**config.mk**
```make
export PLATFORM = ihp-sg13g2
export DESIGN_NAME = mc_controller
export DESIGN_NICKNAME = d
export VERILOG_FILES = /design/src/rtl/mc_pkg.sv /design/src/rtl/mc_decode.sv /design/src/rtl/mc_controller.sv
export SDC_FILE = /design/constraint.sdc
export NUM_CORES = 1
export LEC_CHECK = 0
export BUFFER_PORTS_ARGS = -buffer_cell sg13g2_buf_4
export CAP_MARGIN = 0
export CORE_MARGIN = 22
export CORE_UTILIZATION = 32
export DETAILED_ROUTE_END_ITERATION = 12
export SLEW_MARGIN = 30
export SYNTH_ARGS = -nofsm -noshare
export SYNTH_HDL_FRONTEND = slang
export SYNTH_SLANG_ARGS = --single-unit
```
**constraint.sdc**
```tcl
create_clock -name clk -period 1.4 [get_ports clk]
set_clock_uncertainty 0.2 [all_clocks]
set_input_delay 0.14 -clock clk [delete_from_list [all_inputs] [get_ports clk]]
set_output_delay 0.14 -clock clk [all_outputs]
set_load 0.005 [all_outputs]
```
**src/rtl/mc_pkg.sv**
```systemverilog
// Shared encodings for the multi-cycle controller:
// FSM states, opcodes, ALU ops, mux selects, instruction classes.
package mc_pkg;

    localparam logic [3:0] S_IDLE     = 4'd0;
    localparam logic [3:0] S_FETCH    = 4'd1;
    localparam logic [3:0] S_DECODE   = 4'd2;
    localparam logic [3:0] S_EXEC_R   = 4'd3;
    localparam logic [3:0] S_EXEC_I   = 4'd4;
    localparam logic [3:0] S_MEM_ADDR = 4'd5;
    localparam logic [3:0] S_MEM_RD   = 4'd6;
    localparam logic [3:0] S_MEM_WR   = 4'd7;
    localparam logic [3:0] S_WB_R     = 4'd8;
    localparam logic [3:0] S_WB_MEM   = 4'd9;
    localparam logic [3:0] S_BRANCH   = 4'd10;
    localparam logic [3:0] S_JUMP     = 4'd11;
    localparam logic [3:0] S_HALT     = 4'd12;

    localparam logic [3:0] OP_ADD  = 4'h0;
    localparam logic [3:0] OP_SUB  = 4'h1;
    localparam logic [3:0] OP_AND  = 4'h2;
    localparam logic [3:0] OP_OR   = 4'h3;
    localparam logic [3:0] OP_SLT  = 4'h4;
    localparam logic [3:0] OP_ADDI = 4'h5;
    localparam logic [3:0] OP_LW   = 4'h6;
    localparam logic [3:0] OP_SW   = 4'h7;
    localparam logic [3:0] OP_BEQ  = 4'h8;
    localparam logic [3:0] OP_JMP  = 4'h9;
    localparam logic [3:0] OP_HALT = 4'hF;

    localparam logic [2:0] ALU_ADD = 3'd0;
    localparam logic [2:0] ALU_SUB = 3'd1;
    localparam logic [2:0] ALU_AND = 3'd2;
    localparam logic [2:0] ALU_OR  = 3'd3;
    localparam logic [2:0] ALU_SLT = 3'd4;

    localparam logic [1:0] PC_ALU = 2'b00;
    localparam logic [1:0] PC_BR  = 2'b01;
    localparam logic [1:0] PC_JMP = 2'b10;

    localparam logic [1:0] SRCB_REG = 2'b00;
    localparam logic [1:0] SRCB_ONE = 2'b01;
    localparam logic [1:0] SRCB_IMM = 2'b10;
    localparam logic [1:0] SRCB_OFS = 2'b11;

    typedef enum logic [2:0] {
        CLS_R,
        CLS_I,
        CLS_LW,
        CLS_SW,
        CLS_BEQ,
        CLS_JMP,
        CLS_HALT
    } cls_t;

endpackage

```
**src/rtl/mc_decode.sv**
```systemverilog
// Opcode decoder: instruction class, ALU op, illegal flag.
// Ports: opcode in; cls, alu_op, illegal out (combinational).
module mc_decode
    import mc_pkg::*;
(
    input  logic [3:0] opcode,
    output cls_t       cls,
    output logic [2:0] alu_op,
    output logic       illegal
);

    always_comb begin
        cls     = CLS_HALT;
        alu_op  = ALU_ADD;
        illegal = 1'b0;
        case (opcode)
            OP_ADD:  begin cls = CLS_R; alu_op = ALU_ADD; end
            OP_SUB:  begin cls = CLS_R; alu_op = ALU_SUB; end
            OP_AND:  begin cls = CLS_R; alu_op = ALU_AND; end
            OP_OR:   begin cls = CLS_R; alu_op = ALU_OR;  end
            OP_SLT:  begin cls = CLS_R; alu_op = ALU_SLT; end
            OP_ADDI: cls = CLS_I;
            OP_LW:   cls = CLS_LW;
            OP_SW:   cls = CLS_SW;
            OP_BEQ:  cls = CLS_BEQ;
            OP_JMP:  cls = CLS_JMP;
            OP_HALT: cls = CLS_HALT;
            default: illegal = 1'b1;
        endcase
    end

endmodule

```
**src/rtl/mc_controller.sv**
```systemverilog
// Multi-cycle processor control FSM with retired-instruction counter.
// Ports: clk, rst, run, opcode, alu_zero, mem_ready in; datapath controls, busy/halted/illegal/instr_count out.
module mc_controller
    import mc_pkg::*;
#(
    parameter int CNT_W = 16
) (
    input  logic             clk,
    input  logic             rst,
    input  logic             run,
    input  logic [3:0]       opcode,
    input  logic             alu_zero,
    input  logic             mem_ready,
    output logic             pc_write,
    output logic             ir_write,
    output logic             iord,
    output logic             mem_read,
    output logic             mem_write,
    output logic             reg_write,
    output logic             reg_dst,
    output logic             mem_to_reg,
    output logic             alu_src_a,
    output logic [1:0]       alu_src_b,
    output logic [2:0]       alu_op,
    output logic [1:0]       pc_src,
    output logic             busy,
    output logic             halted,
    output logic             illegal,
    output logic [CNT_W-1:0] instr_count
);

    logic [3:0] state;
    logic [3:0] state_nx;
    cls_t       cls_q;
    logic [2:0] aop_q;
    logic       ill_q;
    cls_t       dec_cls;
    logic [2:0] dec_aop;
    logic       dec_ill;
    logic       retire;

    mc_decode u_dec (
        .opcode  (opcode),
        .cls     (dec_cls),
        .alu_op  (dec_aop),
        .illegal (dec_ill)
    );

    // Last cycle of every instruction; MEM_WR only once the write lands.
    assign retire = (state == S_WB_R) || (state == S_WB_MEM) ||
                    (state == S_BRANCH) || (state == S_JUMP) ||
                    ((state == S_MEM_WR) && mem_ready);

    always_comb begin
        state_nx = state;
        case (state)
            S_IDLE:     if (run) state_nx = S_FETCH;
            S_FETCH:    if (mem_ready) state_nx = S_DECODE;
            S_DECODE: begin
                if (dec_ill) state_nx = S_HALT;
                else begin
                    case (dec_cls)
                        CLS_R:   state_nx = S_EXEC_R;
                        CLS_I:   state_nx = S_EXEC_I;
                        CLS_LW,
                        CLS_SW:  state_nx = S_MEM_ADDR;
                        CLS_BEQ: state_nx = S_BRANCH;
                        CLS_JMP: state_nx = S_JUMP;
                        default: state_nx = S_HALT;
                    endcase
                end
            end
            S_EXEC_R:   state_nx = S_WB_R;
            S_EXEC_I:   state_nx = S_WB_R;
            S_MEM_ADDR: state_nx = (cls_q == CLS_LW) ? S_MEM_RD : S_MEM_WR;
            S_MEM_RD:   if (mem_ready) state_nx = S_WB_MEM;
            S_HALT:     state_nx = S_HALT;
            default:    state_nx = state;
        endcase
        if (retire) state_nx = run ? S_FETCH : S_IDLE;
    end

    always_ff @(posedge clk) begin
        if (rst) begin
            state       <= S_IDLE;
            cls_q       <= CLS_HALT;
            aop_q       <= ALU_ADD;
            ill_q       <= 1'b0;
            instr_count <= '0;
        end else begin
            state <= state_nx;
            // Latch the decode so later states depend only on registered state.
            if (state == S_DECODE) begin
                cls_q <= dec_cls;
                aop_q <= dec_aop;
                if (dec_ill) ill_q <= 1'b1;
            end
            if (retire) instr_count <= instr_count + CNT_W'(1);
        end
    end

    always_comb begin
        pc_write   = 1'b0;
        ir_write   = 1'b0;
        iord       = 1'b0;
        mem_read   = 1'b0;
        mem_write  = 1'b0;
        reg_write  = 1'b0;
        reg_dst    = 1'b0;
        mem_to_reg = 1'b0;
        alu_src_a  = 1'b0;
        alu_src_b  = SRCB_REG;
        alu_op     = ALU_ADD;
        pc_src     = PC_ALU;
        case (state)
            S_FETCH: begin
                mem_read  = 1'b1;
                alu_src_b = SRCB_ONE;
                ir_write  = mem_ready;
                pc_write  = mem_ready;
            end
            S_DECODE:   alu_src_b = SRCB_OFS;
            S_EXEC_R: begin
                alu_src_a = 1'b1;
                alu_op    = aop_q;
            end
            S_EXEC_I,
            S_MEM_ADDR: begin
                alu_src_a = 1'b1;
                alu_src_b = SRCB_IMM;
            end
            S_WB_R: begin
                reg_write = 1'b1;
                reg_dst   = (cls_q == CLS_R);
            end
            S_MEM_RD: begin
                mem_read = 1'b1;
                iord     = 1'b1;
            end
            S_WB_MEM: begin
                reg_write  = 1'b1;
                mem_to_reg = 1'b1;
            end
            S_MEM_WR: begin
                mem_write = 1'b1;
                iord      = 1'b1;
            end
            S_BRANCH: begin
                alu_src_a = 1'b1;
                alu_op    = ALU_SUB;
                pc_src    = PC_BR;
                pc_write  = alu_zero;
            end
            S_JUMP: begin
                pc_write = 1'b1;
                pc_src   = PC_JMP;
            end
            default: ;
        endcase
    end

    assign halted  = (state == S_HALT);
    assign busy    = (state != S_IDLE) && (state != S_HALT);
    assign illegal = ill_q;

endmodule

```
==> After elaboration in Yosys (flattened, before gate mapping) <==
Cells that the tools add are included.
{ "word_totals": {"regBits": 27, "input_bits": 9, "out_inout_bits": 35, "wordCells": 85} }
{ "op_classes": {"n_addsub": 1, "eq_ne": 32, "muxes": 23, "bitwise_logic": 1, "n_reduce_logical": 23} }
{ "op_table": {"columns": ["operator", "count"], "rows": [
  ["$eq A4 B3 Y1 const B", 8],
  ["$eq A4 B4 Y1 const B", 8],
  ["$pmux W4 S7", 1],
  ["$mux W4", 5],
  ["$pmux W4 S5", 1],
  ["$pmux W3 S6", 1],
  ["$add A16 B1 Y16 const B", 1],
  ["$eq A4 B2 Y1 const B", 4],
  ["$pmux W3 S4", 1],
  ["$reduce_or A2 Y1", 6],
  ["$reduce_or A11 Y1", 1],
  ["$mux W1", 10],
  ["$eq A3 B2 Y1 const B", 3],
  ["$ne A3 B3 Y1 const B", 3],
  ["$eq A4 B1 Y1 const B", 2],
  ["$logic_not A4 Y1", 2],
  ["$reduce_bool A8 Y1", 1],
  ["$eq A3 B3 Y1 const B", 2],
  ["$logic_not A3 Y1", 2],
  ["$pmux W2 S3", 1],
  ["$pmux W3 S2", 1],
  ["$reduce_or A5 Y1", 1],
  ["$logic_or A1 B1 Y1", 4],
  ["$ne A4 B4 Y1 const B", 1],
  ["9 further kinds", 10]
]} }

==> Longest topological paths before layout <==
{ "depth": {"word_depth": 9, "depth_mapped": 8, "ltp_nobuf": 5} }

==> Modules after synthesis <==
From an unflattened synthesis, not the netlist that was laid out.
{ "unflattened": {"hier_cells": 230, "area_unflattened_um2": 3227.7} }
{ "by_module_without_submodules": {"columns": ["mod", "instances", "cells_each", "area_each_um2", "seq_area_each_um2"], "rows": [
  ["mc_controller", 1, 214, 3077.1, 1322.7],
  ["mc_decode", 1, 16, 150.6, 0.0]
]} }

==> Worst setup path before layout <==
No wires, ideal clock.
{ "synth_path": {"path_kind": "reg-to-reg", "start": "register state[2]", "end": "register instr_count[9]", "arrival_ps": 903, "setup_slack_ps": 174, "stages_incl_launch_ff": 9, "cell_sequence": "dfrbpq_1 > buf_16 > nand3b_1 > o21ai_1 > buf_8 > buf_16 > nand3_1 > xor2_1 > nor2_1"} }
{ "synth_via": {"elab_chain_len": 5, "elab_cells_between_ends": 10, "classes_between": "5 x eq/ne; 5 x reduce/logical"} }
{ "synth_lines": {"columns": ["element", "line_no", "source"], "rows": [
  ["start, declared", "mc_controller.sv:32", "logic [3:0] state;"],
  ["start signal, assigned", "mc_controller.sv:91", "state <= state_nx;"],
  ["$eq A4 B4 Y1", "mc_controller.sv:50", "assign retire = (state == S_WB_R) || (state == S_WB_MEM) ||"],
  ["$logic_or A1 B1 Y1 (2 in series)", "mc_controller.sv:50", null],
  ["$logic_or A1 B1 Y1", "mc_controller.sv:51", "(state == S_BRANCH) || (state == S_JUMP) ||"],
  ["$logic_or A1 B1 Y1 *", "mc_controller.sv:51", null],
  ["end signal, assigned", "mc_controller.sv:98", "if (retire) instr_count <= instr_count + CNT_W'(1);"],
  ["end, declared", "mc_controller.sv:29", "output logic [CNT_W-1:0] instr_count"]
]} }
Mark *: on every way between the ends. The rest lies on a longest branch, timed or not.
A chain may end at the register's enable or synchronous reset.

==> Final worst setup path <==
{ "layout_path": {"start": "input opcode[0]", "end": "register state[0]"} }
{ "layout_via": {"elab_chain_len": 9, "elab_cells_between_ends": 25, "classes_between": "15 x eq/ne; 5 x mux; 5 x reduce/logical"} }
{ "layout_lines": {"columns": ["element", "line_no", "source"], "rows": [
  ["start, declared", "mc_controller.sv:11", "input logic [3:0] opcode,"],
  ["$eq A4 B1 Y1, or another cell as far along", "mc_decode.sv:16", "case (opcode)"],
  ["$reduce_or A5 Y1 (no line)", null, null],
  ["$pmux W3 S6", "mc_decode.sv:16", null],
  ["$eq A3 B2 Y1", "mc_controller.sv:62", "case (dec_cls)"],
  ["$reduce_or A2 Y1", "mc_controller.sv:62", null],
  ["$pmux W4 S5", "mc_controller.sv:62", null],
  ["$mux W4 *", "mc_controller.sv:60", "if (dec_ill) state_nx = S_HALT;"],
  ["$pmux W4 S7 *", "mc_controller.sv:56", "case (state)"],
  ["$mux W4 *", "mc_controller.sv:80", "if (retire) state_nx = run ? S_FETCH : S_IDLE;"]
]} }
Marks and branches as above.

==> results.cfg <==
[finish]
nFillCells = 593
drive_gt1_share_pct = 22.0
area_delta_synth_final_pct = 33.7
stdcell_count = 304
n_antenna_cell = 0
nNetsFinal = 314
final_area_um2 = 4180

[placement]
dp_hpwl_um = 5260
io_buffers = 43
dp_cells = 289
routabilityCongestion = 0.505
pre_cts_ws_ps = 95.6
place_area_um2 = 3930

[drt]
ant_nets = 0
wire_per_inst_um = 21.5
drc = 0
drt_iter0_drc = 94
vias = 1605
viasPerCell = 5.28
detail_route.first_pass.iterations = 4
drt-total-wl_um = 6540

[pwr]
p_int_uw = 1630
seqPwrFrac_pct = 52.4
p_comb_share_pct = 34.1
sw_frac_of_total_pct = 25.6
power_density_nw_per_um2 = 524
pwr-share-clk_pct = 13.5
p_switching_uw = 559
leakagePower_uw = 0.339
ir_drop_v = 0.00335
total_power_uw = 2190

[global_route]
grt_use_total_pct = 4.57
grt_overflow = 0
antenna_found_initial = 0
grtUsagemetal4_pct = 0
grt_first_pass_wirelength_um = 10600
grt_max_degree = 9
metal3_usage_pct = 6.50
global_route.usage.metal2_pct = 12.6
grt_pass1_vias = 1696
busiest_layer = Metal2

[timing]
fin_crit_sh_pct = 97.3
worst_slack_ps = 38.3
worstMarginPinSlew_ps = 206
drv_fanout = 0
finalMaxSlewViolations = 0
relSlewSlack_pct = 91.8
fmax_mhz = 734
finalCriticalPeriod_ps = 1360
hold_viol_final = 0
setup_violations = 0
hold_slack_ps = 16.7

[worst_setup_path]
required_ps = 1260
crit_path_end_kind = register
crit_path_max_fanout = 6
crit_arrival_ps = 1220
crit_type = in2reg
regToRegSetupSlack_ps = 90
cp-start-kind = primary input

[synthesis]
avgSynthCellArea_um2 = 15.1
synth.top_cell.area_share_pct = 42.3
synth.cell_area_um2 = 3120
ys_top_cells_by_count = nor2_1 (36), dfrbpq_1 (27), a21oi_1 (17), xor2_1 (16), nand2_1 (15)
synthDistinctLibCells = 31
seq_area_frac_synth_pct = 42.3
synth_warnings = 1
ys.flop_type = dfrbpq_1
ys_top_cells_by_area = dfrbpq_1 (42%), nor2_1 (8.4%), xor2_1 (7.4%), a21oi_1 (4.9%), nand3_1 (4.1%)
syn_inst = 207
synth_area_leader_cell = dfrbpq_1
synth.ff_latch_count = 27
yosysMostFrequentCell = nor2_1

[die]
core_area_um2 = 9300
dieArea_um2 = 20400
boundaryPins = 44
initial_core_util_pct = 33.6
die_width_um = 143
die_h_um = 143
num_tap_cells = 0
row_count = 25

[min_path]
hp-class = in2reg

[run]
cap_violations = 0

[status]
status = complete, no violations

[cts]
cts_tree = done
cts.sinks = 27
clk_root_buffer_cell = buf_4
numCtsBuffers = 5
h-tree-depth = 2
clk_latency_ps = 190
clock_path_buffers = 2
clk_pin_slew_ps = 50
## timing repair
action	CTS	global route
pin swaps	0	1
setup buffers	2	3
gates resized for setup	4	15
hold buffers	4	0
endpoints found under the setup margin	4	6
hold endpoints to repair	9	0
## power by group through the flow
stage	registers (uW)	clock network [uW]	logic, uW
5_1_grt	1150	332	830
3_5_place_dp	1160	0	682
3_3_place_gp	1160	0	672
4_1_cts	1140	309	708
6_report	1150	295	746
2_1_floorplan	1160	0	429
## stage by stage
stage,TNS [ps],util [%]
finish,0,44.9
global route,-30.8,44.9
CTS,-16.2,44.1
detailed placement,0,42.3
global placement,0,42.3
floorplan,0,-
## state kept, by name, summed over array words and instances (netlist names)
signal       count
instr_count     16
cls_q            3
aop_q            3
illegal          1
state            4
## layout by cell type (no fill, tap or decap), types with 5 or more instances in the layout
| cell type | count |
|---|---|
| a21oi_1 | 17 |
| and2_1 | 9 |
| dfrbpq_1 | 25 |
| nand2_1 | 13 |
| nand2b_1 | 5 |
| buf_1 | 21 |
| buf_4 | 52 |
| xor2_1 | 16 |
| nand3_1 | 14 |
| nor3_1 | 6 |
| inv_1 | 8 |
| o21ai_1 | 10 |
| nand4_1 | 6 |
| nor2_1 | 35 |
| tiehi | 27 |
## path summary, 6_finish.rpt
| check | start | endpoint | cells after the start |
|---|---|---|---|
| worst max register to register | state[3] | instr_count[12] | 7 |
| worst min register to register | aop_q[0] | aop_q[0] | 2 |
| worst min-delay path | mem_ready | state[2] | 4 |
| worst max-delay path | opcode[0] | state[0] | 7 |
## worst max-delay path: stages
cell,delay [ps]
dlygate4sd3_1,360
buf_4,110
nor2b_1,110
mux2_1,170
or2_1,100
a21o_1,120
a221oi_1,120
## cell families after synthesis
group                  synth area share (%)
multiplexers                           1.16
XOR/XNOR                               7.90
buffers and inverters                  8.01
flip-flops                             42.3
other                                 0.232
AO/OA/AOI/OAI                          10.9
AND/OR/NAND/NOR                        29.4
## metal layers
layer,wire (um),vias to the layer above
Metal2,3910,694
Metal5,6,-
Metal3,2580,20
Metal4,36,4
Metal1,-,887
## cell type report
cell class / instances / area, um^2 / area share, %
clock buffers: 5 / 72.6 / 1.74
inverters: 7 / 38.1 / 0.912
flip-flops and latches: 27 / 1330 / 31.7
repair buffers: 78 / 983 / 23.5
tie cells: 27 / 196 / 4.69
clock inverters: 1 / 5.44 / 0.130
multi-input cells: 159 / 1560 / 37.3
(Power assumes the default switching activity.)
